[src/rtl/fib_pkg.sv]
// Shared types and helpers for the Fibonacci job scheduler.
package fib_pkg;

  localparam int FIB_W  = 16;
  localparam int FIB_CW = 8;

  typedef enum logic [0:0] {
    IDLE = 1'b0,
    RUN  = 1'b1
  } fib_state_t;

  // Wide sum with carry; callers truncate to W+1 bits so bit W is the carry.
  function automatic logic [64:0] fib_add(input logic [63:0] x, input logic [63:0] y);
    return {1'b0, x} + {1'b0, y};
  endfunction

endpackage

[src/rtl/fib_step.sv]
// Fibonacci term datapath: holds the current/next terms and their wrap flags.
module fib_step
  import fib_pkg::*;
#(
  parameter int W = FIB_W
) (
  input  logic         clk,
  input  logic         rst,
  input  logic         load,
  input  logic         advance,
  input  logic [W-1:0] seed_a,
  input  logic [W-1:0] seed_b,
  output logic [W-1:0] a,
  output logic         ovf_a
);

  logic [W-1:0] r_a;
  logic [W-1:0] r_b;
  logic         r_ovf_a;
  logic         r_ovf_b;
  logic [W:0]   w_sum;

  assign w_sum = (W+1)'(fib_add(64'(r_a), 64'(r_b)));

  // A term is flagged once any addition earlier in its chain has wrapped.
  always_ff @(posedge clk or posedge rst) begin
    if (rst) begin
      r_a     <= '0;
      r_b     <= '0;
      r_ovf_a <= 1'b0;
      r_ovf_b <= 1'b0;
    end else if (load) begin
      r_a     <= seed_a;
      r_b     <= seed_b;
      r_ovf_a <= 1'b0;
      r_ovf_b <= 1'b0;
    end else if (advance) begin
      r_a     <= r_b;
      r_b     <= w_sum[W-1:0];
      r_ovf_a <= r_ovf_b;
      r_ovf_b <= r_ovf_a | r_ovf_b | w_sum[W];
    end
  end

  assign a     = r_a;
  assign ovf_a = r_ovf_a;

endmodule

[src/rtl/fib_job_scheduler.sv]
// Round-robin scheduler sharing one Fibonacci engine between two requesters,
// streaming each job's terms over a valid/ready output.
module fib_job_scheduler
  import fib_pkg::*;
#(
  parameter int W  = FIB_W,
  parameter int CW = FIB_CW
) (
  input  logic            clk,
  input  logic            rst,
  input  logic [1:0]      req_valid,
  output logic [1:0]      req_ready,
  input  logic [2*CW-1:0] req_count,
  input  logic [2*W-1:0]  req_seed_a,
  input  logic [2*W-1:0]  req_seed_b,
  output logic            out_valid,
  input  logic            out_ready,
  output logic [W-1:0]    out_data,
  output logic            out_id,
  output logic            out_last,
  output logic            out_ovf,
  output logic            busy
);

  fib_state_t    r_state;
  logic          r_ptr;
  logic          r_id;
  logic [CW-1:0] r_rem;

  logic          w_g;
  logic          w_accept;
  logic          w_xfer;
  logic          w_run;
  logic [CW-1:0] w_count;
  logic [W-1:0]  w_seed_a;
  logic [W-1:0]  w_seed_b;
  logic [W-1:0]  w_a;
  logic          w_ovf_a;

  assign w_run    = (r_state == RUN);
  assign w_g      = req_valid[r_ptr] ? r_ptr : ~r_ptr;
  assign w_accept = !w_run && (|req_valid);
  assign w_xfer   = w_run && out_ready;

  assign w_count  = w_g ? req_count[2*CW-1:CW] : req_count[CW-1:0];
  assign w_seed_a = w_g ? req_seed_a[2*W-1:W]  : req_seed_a[W-1:0];
  assign w_seed_b = w_g ? req_seed_b[2*W-1:W]  : req_seed_b[W-1:0];

  assign req_ready = w_accept ? (w_g ? 2'b10 : 2'b01) : 2'b00;

  // A RUN job that ends returns to IDLE first, so no accept overlaps its last term.
  always_ff @(posedge clk or posedge rst) begin
    if (rst) begin
      r_state <= IDLE;
      r_ptr   <= 1'b0;
      r_id    <= 1'b0;
      r_rem   <= '0;
    end else if (w_accept) begin
      r_rem   <= w_count;
      r_id    <= w_g;
      r_ptr   <= ~w_g;
      r_state <= (w_count != '0) ? RUN : IDLE;
    end else if (w_xfer) begin
      r_rem <= r_rem - 1'b1;
      if (r_rem == CW'(1)) r_state <= IDLE;
    end
  end

  fib_step #(
    .W(W)
  ) u_step (
    .clk    (clk),
    .rst    (rst),
    .load   (w_accept),
    .advance(w_xfer),
    .seed_a (w_seed_a),
    .seed_b (w_seed_b),
    .a      (w_a),
    .ovf_a  (w_ovf_a)
  );

  assign busy      = w_run;
  assign out_valid = w_run;
  assign out_data  = w_run ? w_a : '0;
  assign out_id    = w_run & r_id;
  assign out_ovf   = w_run & w_ovf_a;
  assign out_last  = w_run && (r_rem == CW'(1));

endmodule

[config.mk]
export PLATFORM = asap7
export DESIGN_NAME = fib_job_scheduler
export DESIGN_NICKNAME = d
export VERILOG_FILES = /design/src/rtl/fib_pkg.sv /design/src/rtl/fib_step.sv /design/src/rtl/fib_job_scheduler.sv
export SDC_FILE = /design/constraint.sdc
export NUM_CORES = 1
export LEC_CHECK = 0
export BUFFER_PORTS_ARGS = -buffer_cell BUFx3_ASAP7_75t_R
export CAP_MARGIN = 20
export CELL_PAD_IN_SITES_DETAIL_PLACEMENT = 1
export CELL_PAD_IN_SITES_GLOBAL_PLACEMENT = 1
export CORE_MARGIN = 1
export CORE_UTILIZATION = 44
export CORNER = TC
export DETAILED_ROUTE_END_ITERATION = 16
export PLACE_DENSITY_LB_ADDON = 0.1
export SLEW_MARGIN = 30
export SYNTH_ARGS = -nofsm -noshare
export SYNTH_HDL_FRONTEND = slang
export SYNTH_SLANG_ARGS = --single-unit
[constraint.sdc]
# times in ps, capacitances in fF
create_clock -name clk -period 450 [get_ports clk]
set_input_delay 67.5 -clock clk [delete_from_list [all_inputs] [get_ports clk]]
set_output_delay 67.5 -clock clk [all_outputs]
set_load 5 [all_outputs]
## Yosys cells after proc, flatten, opt, wreduce, memory -nomap -nowiden

Cells that the tools add are included.
Widths: inputs -> output; s select.

| word-level totals | value |
|---|---|
| input port bits | 85 |
| word-level logic and storage cells | 50 |
| output and inout bits | 23 |
| register bits | 45 |

| operators by class | value |
|---|---|
| bitwise operators | 6 |
| $add $sub $neg | 2 |
| equal/unequal tests | 1 |
| multiplexer cells | 23 |
| magnitude comparators | 1 |
| reductions and logical operators | 9 |

Operators with widths:

| kind | number |
|---|---|
| $mux 16 | 7 |
| $mux 8 | 3 |
| $add 16x16->17 | 1 |
| $mux 1 | 11 |
| $eq 8x1->1 const B | 1 |
| $reduce_bool 8->1 | 1 |
| $sub 8x1->8 const B | 1 |
| $mux 2 | 2 |
| $reduce_bool 2->1 | 2 |
| $logic_and 1x1->1 | 3 |
| $and 1x1->1 | 2 |
| $lt 1x2->1 const B | 1 |
| $not 1->1 | 2 |
| $or 1x1->1 | 2 |
| $reduce_and 2->1 | 1 |
| $reduce_or 2->1 | 1 |
| $logic_not 1->1 | 1 |

## Longest topological paths before layout

Gate-level depths: netlist of run 1.

| depth | value |
|---|---|
| word-level depth | 7 |
| mapped depth | 9 |
| depth with buffers taken out | 9 |

## Modules after synthesis

From an unflattened synthesis of run 1, not the netlist that was laid out.

| unflattened totals | value |
|---|---|
| cell total of the unflattened synthesis | 509 |
| area total of the unflattened synthesis | 63.073 um^2 |

Modules (own cells, without submodules):

| module | area each (um^2) | cells an instance | instances | sequential area each (um^2) |
|---|---|---|---|---|
| fib_step | 42.530 | 320 | 1 | 12.889 |
| fib_job_scheduler | 20.543 | 189 | 1 | 4.170 |

## Worst setup path after synthesis of run 1

Ideal clock, no wire load.

| path | value |
|---|---|
| kind | flip-flop to flip-flop |
| start point | register u_step.r_a[1] (netlist: u_step.a[1]) |
| end point | register u_step.r_b[10] |
| required time | 442.2 ps |
| period minus slack after synthesis | 361.8 ps |
| setup time | 7.8 ps |
| arrival | 354.0 ps |
| buffers on the path | 0 |
| stages on the path, launching flop included | 10 |
| slack | 88.2 ps |
| cells stage by stage | DFFASRHQNx1 > INVx1 > FAx1 > MAJx2 > OA221x2 > OR4x1 > OA211x2 > XNOR2x1 > OR3x1 > AO31x2 |

| between the ends | value |
|---|---|
| cells in the longest elaborated chain, start to end | 3 |

RTL lines:

| what | line | RTL |
|---|---|---|
| start, declared | fib_step.sv:17 | `logic [W-1:0] r_a;` |
| start signal, assigned | fib_step.sv:38 | `r_a <= r_b;` |
| $add 16x16->17 | fib_pkg.sv:14 | `return {1'b0, x} + {1'b0, y};` |
| $mux 16 | fib_step.sv:37 | `end else if (advance) begin` |
| $mux 16 | fib_step.sv:32 | `end else if (load) begin` |
| end signal, assigned | fib_step.sv:39 | `r_b <= w_sum[W-1:0];` |
| end, declared | fib_step.sv:18 | `logic [W-1:0] r_b;` |

No other way between the ends. The select of a mux whose other input is x is not followed.
A chain may end at the register's enable or synchronous reset.

## Worst setup path in the final report of run 1

| path | value |
|---|---|
| start point | register r_state (netlist: busy) |
| end point | output port req_ready[0] |

| between the ends | value |
|---|---|
| cells in the longest elaborated chain, start to end | 3 |

RTL lines:

| what | line | RTL |
|---|---|---|
| start, declared | fib_job_scheduler.sv:25 | `fib_state_t r_state;` |
| start signal, assigned | fib_job_scheduler.sv:62 | `r_state <= (w_count != '0) ? RUN : IDLE;` |
| $logic_not 1->1 | fib_job_scheduler.sv:42 | `assign w_accept = !w_run && (\|req_valid);` |
| $logic_and 1x1->1 | fib_job_scheduler.sv:42 |  |
| $mux 2 | fib_job_scheduler.sv:49 | `assign req_ready = w_accept ? (w_g ? 2'b10 : 2'b01) : 2'b00;` |
| end, declared | fib_job_scheduler.sv:12 | `output logic [1:0] req_ready,` |

No other way between the ends.

==> results of run 1 <==
==> cell type report <==
class	count	area [sq um]
Inverter	22	0.9769
Fill cell	1017	63.00
Clock inverter	2	0.1750
Clock buffer	6	0.5832
Tap cell	86	2.508
Tie cell	45	1.968
Sequential cell	45	17.06
Timing Repair Buffer	118	10.64
Multi-Input combinational cell	376	41.01
==> critical path, stage by stage, from the launching register on <==
cell and delay, ps:
DFFASRHQNx1_ASAP7_75t_R 63, BUFx3_ASAP7_75t_R 52, OA21x2_ASAP7_75t_R 68, AND3x1_ASAP7_75t_R 55, BUFx3_ASAP7_75t_R 32
==> flip-flops by register name (all words and copies together), names as in the netlist <==
register and flops:
u_step.r_b 16, u_step.ovf_a 1, u_step.r_ovf_b 1, r_id 1
r_rem 8, r_ptr 1, u_step.a 16, busy 1
==> power breakdown <==
part / switching (mW) / internal (mW)
clock: 0.0435 / 0.0248
combinational: 0.498 / 0.539
sequential: 0.132 / 0.214
==> logic make-up (layout without fill, tap and decap cells) <==
| logic type | Yosys count | count (layout) | share of synthesized area, % |
|---|---|---|---|
| other | 1 | 45 | 0.06967 |
| adders and majority gates | 10 | 10 | 2.206 |
| and+or+nand+nor | 189 | 189 | 27.40 |
| AOI/OAI and AO/OA | 143 | 143 | 26.94 |
| DFF | 45 | 45 | 27.17 |
| buffers and inverters | 70 | 148 | 7.431 |
| xor gates and xnor gates | 34 | 34 | 8.778 |
==> cell usage in the layout (no fill, tap or decap), drive strengths merged, types with 2 or more instances in the layout <==
master and count:
AND3 38, OA21 13, MAJ 9, AO32 19
OA211 7, AOI21 20, AO21 43, XNOR2 22
OR4 9, AO221 9, DFFASRHQN 45, BUF 124
INV 24, AO211 2, AOI211 3, NAND2 51
AND2 18, XOR2 12, AND4 15, OR3 12
NOR2 25, OR5 4, OA22 7, TIEHI 45
OAI21 11, OA221 2, OR2 15, AO31 3
==> worst max path at each step <==
stage,cells after the start,start,slack (ps),endpoint
after floorplan,9,u_step.a[1]$_DFFE_PP0P_,88,u_step.r_b[10]$_DFFE_PP0P_
after CTS,4,busy$_DFFE_PP0P_,43,req_ready[0]
after global routing,4,busy$_DFFE_PP0P_,33,req_ready[0]
after global placement,9,u_step.a[1]$_DFFE_PP0P_,76,u_step.r_b[10]$_DFFE_PP0P_
after detailed placement,9,u_step.a[1]$_DFFE_PP0P_,71,u_step.r_b[10]$_DFFE_PP0P_
final,4,busy$_DFFE_PP0P_,48,req_ready[0]
==> metal layers <==
metal | share of wire [%] | wire length, um | track usage [%] | up-vias
M1 | - | - | - | 1946
M2 | 40 | 674 | 24.30 | 2910
M3 | 49 | 839 | 21.96 | 289
M4 | 8.2 | 139 | 3.043 | 52
M5 | 2.8 | 47 | 2.364 | 0
M6 | 0 | 0 | 0 | 0
M7 | 0 | 0 | 0 | -
==> impl_metrics.json, run 1 <==
{
  "status": "complete, no violations",
  "syn2layout_area_growth_pct": 19.35,
  "number_of_warnings_printed_during_yosys_synthesis": 1,
  "antenna_violating_nets_post_route": 0,
  "cap_violations": 0,
  "critical_r2r_capture": "u_step.r_b[10]$_DFFE_PP0P_",
  "final_area_sq_um": 74.93,
  "antenna-diode-count": 0,
  "hold_viol": 0,
  "fin_crit_ps": 402.3,
  "final-instance-count-excl-fill": 700,
  "synth.yosys.seq_area_share_pct": 27.17,
  "cellLeakagePower_nw": 53.02,
  "ctsHoldBuffers": 0,
  "grt_first_pass_wirelength_um": 2628,
  "critPathMaxFanout": 22,
  "clock_latency_on_the_worst_skew_pair_ps": 60,
  "fp.dieArea_sq_um": 194.5,
  "hpwl_um": 1262,
  "peakVddDrop_v": 0.004415,
  "maxClockFrequency_mhz": 2486,
  "placed_area_sq_um": 73.67,
  "io_pins": 108,
  "timing.rr.start": "u_step.a[1]$_DFFE_PP0P_",
  "final_min_period_over_clock_period_pct": 89.41,
  "floorplan.die.width_um": 13.95,
  "gr-total-overflow": 0,
  "postCtsSetupBuffers": 0,
  "worstSetupPathType": "flop to output pin",
  "dp_cells": 690,
  "synthesis.area_per_instance_sq_um": 0.1276,
  "gp_congestion": 0.5615,
  "root_buffer": "BUFx4_ASAP7_75t_R",
  "routed_wire_length_per_instance_um": 2.427,
  "num_rows": 43,
  "critPathArrivalTime_ps": 335,
  "drtIter0Drc": 103,
  "clk_path_buf_depth": 2,
  "timing.reg2reg.worst_path_depth": 9,
  "ys_seq_elements": 45,
  "slew-limit-headroom_pct": 62.58,
  "final.hold.worst_slack_ps": 10.78,
  "regToRegSetupSlack_ps": 67,
  "routed-via-count": 5197,
  "setup_repair_after_global_routing_missed_its_margin": "no",
  "pin_count_of_the_biggest_net_entering_global_routing": 46,
  "share_of_layout_cells_above_drive_strength_1_pct": 38.93,
  "postSynth.asyncResetShare_pct": 100.0,
  "power_density_nw_per_um2": 19390,
  "route.final.wire_length_um": 1699,
  "post-route-drc-count": 0,
  "first_global_vias": 5112,
  "synth.area.top_cells": "DFFASRHQNx1_ASAP7_75t_R (27%), NAND2x1_ASAP7_75t_R (7.1%), AO21x1_ASAP7_75t_R (5.9%), AND3x1_ASAP7_75t_R (5.3%), BUFx2_ASAP7_75t_R (4.6%)",
  "cts.clk_slew.worst_paths_ps": 29,
  "holdCritPathClass": "input pin to async pin",
  "netlist.top_cell.by_area": "DFFASRHQNx1_ASAP7_75t_R",
  "setup.worst_path.end_class": "output pin",
  "yosysMostFrequentCell": "NAND2x1_ASAP7_75t_R",
  "postLayoutSetupSlackWorst_ps": 47.67,
  "ys.flop_type": "DFFASRHQNx1_ASAP7_75t_R",
  "cts_num_sinks": 45,
  "yosys.area.top_type_share_pct": 27.17,
  "synth_cells": 492,
  "layout.core_utilization_pct": 54.32,
  "io_buffer_count": 107,
  "p_total_mw": 1.453,
  "cts_resized": 0,
  "fin_tns_setup_ps": 0,
  "detailedRoute.firstPassIterationCount": 4,
  "detail_route.vias_per_cell": 7.424,
  "core-area_sq_um": 137.9,
  "tritoncts": "built",
  "pre_cts_setup_slack_ps": 70.98,
  "setup_violations": 0,
  "fp.dieH_um": 13.95,
  "fin_skew_ps": 4.409,
  "worst_pin_slew_ps": 119.7,
  "final_net_count": 699,
  "timing_max_transition_violations_final": 0,
  "htree_num_levels": 2,
  "synthTopCellsByCount": "NAND2x1_ASAP7_75t_R (51), DFFASRHQNx1_ASAP7_75t_R (45), AO21x1_ASAP7_75t_R (42)",
  "yosysUniqueCellTypes": 43,
  "groute.usage.overall_pct": 10.64,
  "worstPathRequired_ps": 383,
  "initial_core_utilization_pct": 45.52,
  "cp-start-kind": "flop",
  "synth.cell_area_sq_um": 62.78,
  "cts_buffers": 5
}
Note: power is estimated with default switching activity, not from simulation.
==> inputs of run 2 (changes only) <==
- PLACE_DENSITY: default -> 0.8
- PLACE_DENSITY_LB_ADDON: 0.1 -> default
==> run 2 against run 1 <==
Net effect: final cell count down 0.29%; highest routed layer unchanged; combinational power barely moved; non-clock buffer count shrank 1; hold slack improved by 3.4 ps; register-to-register slack worse by 6 ps; clock power up 1%; flip-flop and latch count unchanged; sequential share of layout area barely moved; global-route usage grew 0.093 points.
==> impl_metrics.json, run 2 (synthesized netlist as in run 1, its figures left out) <==
{
  "status": "complete, no violations",
  "worst_pin_slew_ps": 127.5,
  "layout.core_utilization_pct": 54.28,
  "initial_core_utilization_pct": 45.52,
  "cp_delay_by_family_top": "simple AND/OR/NAND/NOR gates",
  "critical_path_depth": 6,
  "routed_wire_length_per_instance_um": 2.471,
  "share_of_layout_cells_above_drive_strength_1_pct": 38.73,
  "cellLeakagePower_nw": 53.07,
  "critPathArrivalTime_ps": 342,
  "grt_first_pass_wirelength_um": 2661,
  "holdCritPathClass": "input pin to async pin",
  "clk_path_buf_depth": 2,
  "setup_repair_after_global_routing_missed_its_margin": "no",
  "fp.dieArea_sq_um": 194.5,
  "critPathBufInv": 3,
  "crit_slowest_cell": "DFFASRHQNx1_ASAP7_75t_R",
  "num_rows": 43,
  "gp_congestion": 0.5735,
  "final_net_count": 698,
  "fin_tns_setup_ps": 0,
  "cts.clk_slew.worst_paths_ps": 25,
  "post-route-drc-count": 0,
  "fin_skew_ps": 3.152,
  "clock_latency_on_the_worst_skew_pair_ps": 59,
  "timing_max_transition_violations_final": 0,
  "cts_buffers": 5,
  "worstPathRequired_ps": 383,
  "htree_num_levels": 2,
  "dr.max_layer_used": "M5",
  "setup.worst_path.end_class": "output pin",
  "antenna_violating_nets_post_route": 0,
  "tritoncts": "built",
  "timing.critical_path.slowest_cell_delay_ps": 59,
  "crit_path_cell_trace": "INVx1, NAND2x1, NAND2x1, BUFx3, AND2x2, BUFx3",
  "timing.reg2reg.worst_path_depth": 9,
  "antenna-diode-count": 0,
  "mostFrequentLayoutCells": "BUFx3_ASAP7_75t_R (114), NAND2x1_ASAP7_75t_R (51), DFFASRHQNx1_ASAP7_75t_R (45), TIEHIx1_ASAP7_75t_R (45), AO21x1_ASAP7_75t_R (42)",
  "drtIter0Drc": 98,
  "cp-start-kind": "flop",
  "wl_m4_um": 165,
  "floorplan.die.width_um": 13.95,
  "route.final.wire_length_um": 1725,
  "slew-limit-headroom_pct": 60.15,
  "routed-wl-m3_um": 857,
  "detailedRoute.firstPassIterationCount": 4,
  "postLayoutSetupSlackWorst_ps": 40.44,
  "pin_count_of_the_biggest_net_entering_global_routing": 46,
  "io_pins": 108,
  "crit_startpoint": "r_ptr$_DFFE_PP0P_",
  "regToRegSetupSlack_ps": 61,
  "detail_route.vias_per_cell": 7.636,
  "crit_path_end": "req_ready[1]",
  "root_buffer": "BUFx4_ASAP7_75t_R",
  "fin_crit_ps": 409.6,
  "setup_violations": 0,
  "critical_r2r_capture": "u_step.r_b[10]$_DFFE_PP0P_",
  "io_buffer_count": 107,
  "m2Wirelength_um": 635,
  "final_common_cell": "BUFx3_ASAP7_75t_R",
  "hpwl_um": 1282,
  "fp.dieH_um": 13.95,
  "peakVddDrop_v": 0.005427,
  "nFillCells": 1003,
  "worstSetupPathType": "flop to output pin",
  "cts_num_sinks": 45,
  "first_global_vias": 5224,
  "hold_viol": 0,
  "timing.rr.start": "u_step.a[1]$_DFFE_PP0P_",
  "groute.usage.overall_pct": 10.73,
  "core-area_sq_um": 137.9,
  "cts_resized": 0,
  "ctsHoldBuffers": 0,
  "pre_cts_setup_slack_ps": 69.73,
  "critPathMaxFanout": 19,
  "final_min_period_over_clock_period_pct": 91.01,
  "syn2layout_area_growth_pct": 19.25,
  "maxClockFrequency_mhz": 2442,
  "routed-via-count": 5330,
  "power_density_nw_per_um2": 19500,
  "postCtsSetupBuffers": 0,
  "cap_violations": 0,
  "gr-total-overflow": 0
}
run 2: cell count changes in the layout (fill, tap and decap cells not counted):
| cell | before | now |
|---|---|---|
| BUFx8_ASAP7_75t_R | 0 | 1 |
| BUFx3_ASAP7_75t_R | 116 | 114 |
| INVx3_ASAP7_75t_R | 1 | 0 |
| INVx5_ASAP7_75t_R | 1 | 0 |
| BUFx10_ASAP7_75t_R | 0 | 1 |
| BUFx12_ASAP7_75t_R | 1 | 0 |
| BUFx6f_ASAP7_75t_R | 0 | 1 |
run 2: power by group:
group / switching (mW) / leakage (nW) / internal (mW)
registers: 0.137 / 8.15 / 0.215
clock network: 0.0390 / 0.904 / 0.0298
logic: 0.500 / 44.0 / 0.539
total: 0.676 / 53.1 / 0.784
run 2: worst min path at each step:
stage                     cells past startpoint                         to  slack [ps]
final                                         2          r_ptr$_DFFE_PP0P_          14
after global placement                        1           r_id$_DFFE_PP0P_          62
after CTS                                     2  u_step.r_b[0]$_DFFE_PP0P_          23
after global routing                          2          r_ptr$_DFFE_PP0P_          13
after detailed placement                      1           r_id$_DFFE_PP0P_          62
after floorplan                               1           r_id$_DFFE_PP0P_          59
run 2: metal layers:
metal | vias up | GRT usage, %
M7 | - | 0
M6 | 0 | 0
M5 | 0 | 2.705
M4 | 62 | 3.635
M3 | 317 | 22.13
M2 | 3008 | 23.72
M1 | 1943 | -
run 2: per-stage QoR:
step	instance area, sq um	total power, mW	instances	hold slack (ps)
3_3_place_gp	73.64	1.367	689	61.86
4_1_cts	74.40	1.457	696	22.91
2_1_floorplan	64.71	1.248	536	58.82
3_5_place_dp	73.64	1.386	689	61.70
5_1_grt	74.87	1.512	698	12.97
6_report	74.87	1.460	698	14.22
run 2: final cells by class:
type,count,area [sq um],share of cell area (%)
clock buffer,7,0.7582,1.013
timing repair buffer,117,10.59,14.14
multi-input combinational,376,41.01,54.78
tap,86,2.508,3.350
sequential,45,17.06,22.78
inverter,22,0.9769,1.305
tie,45,1.968,2.629
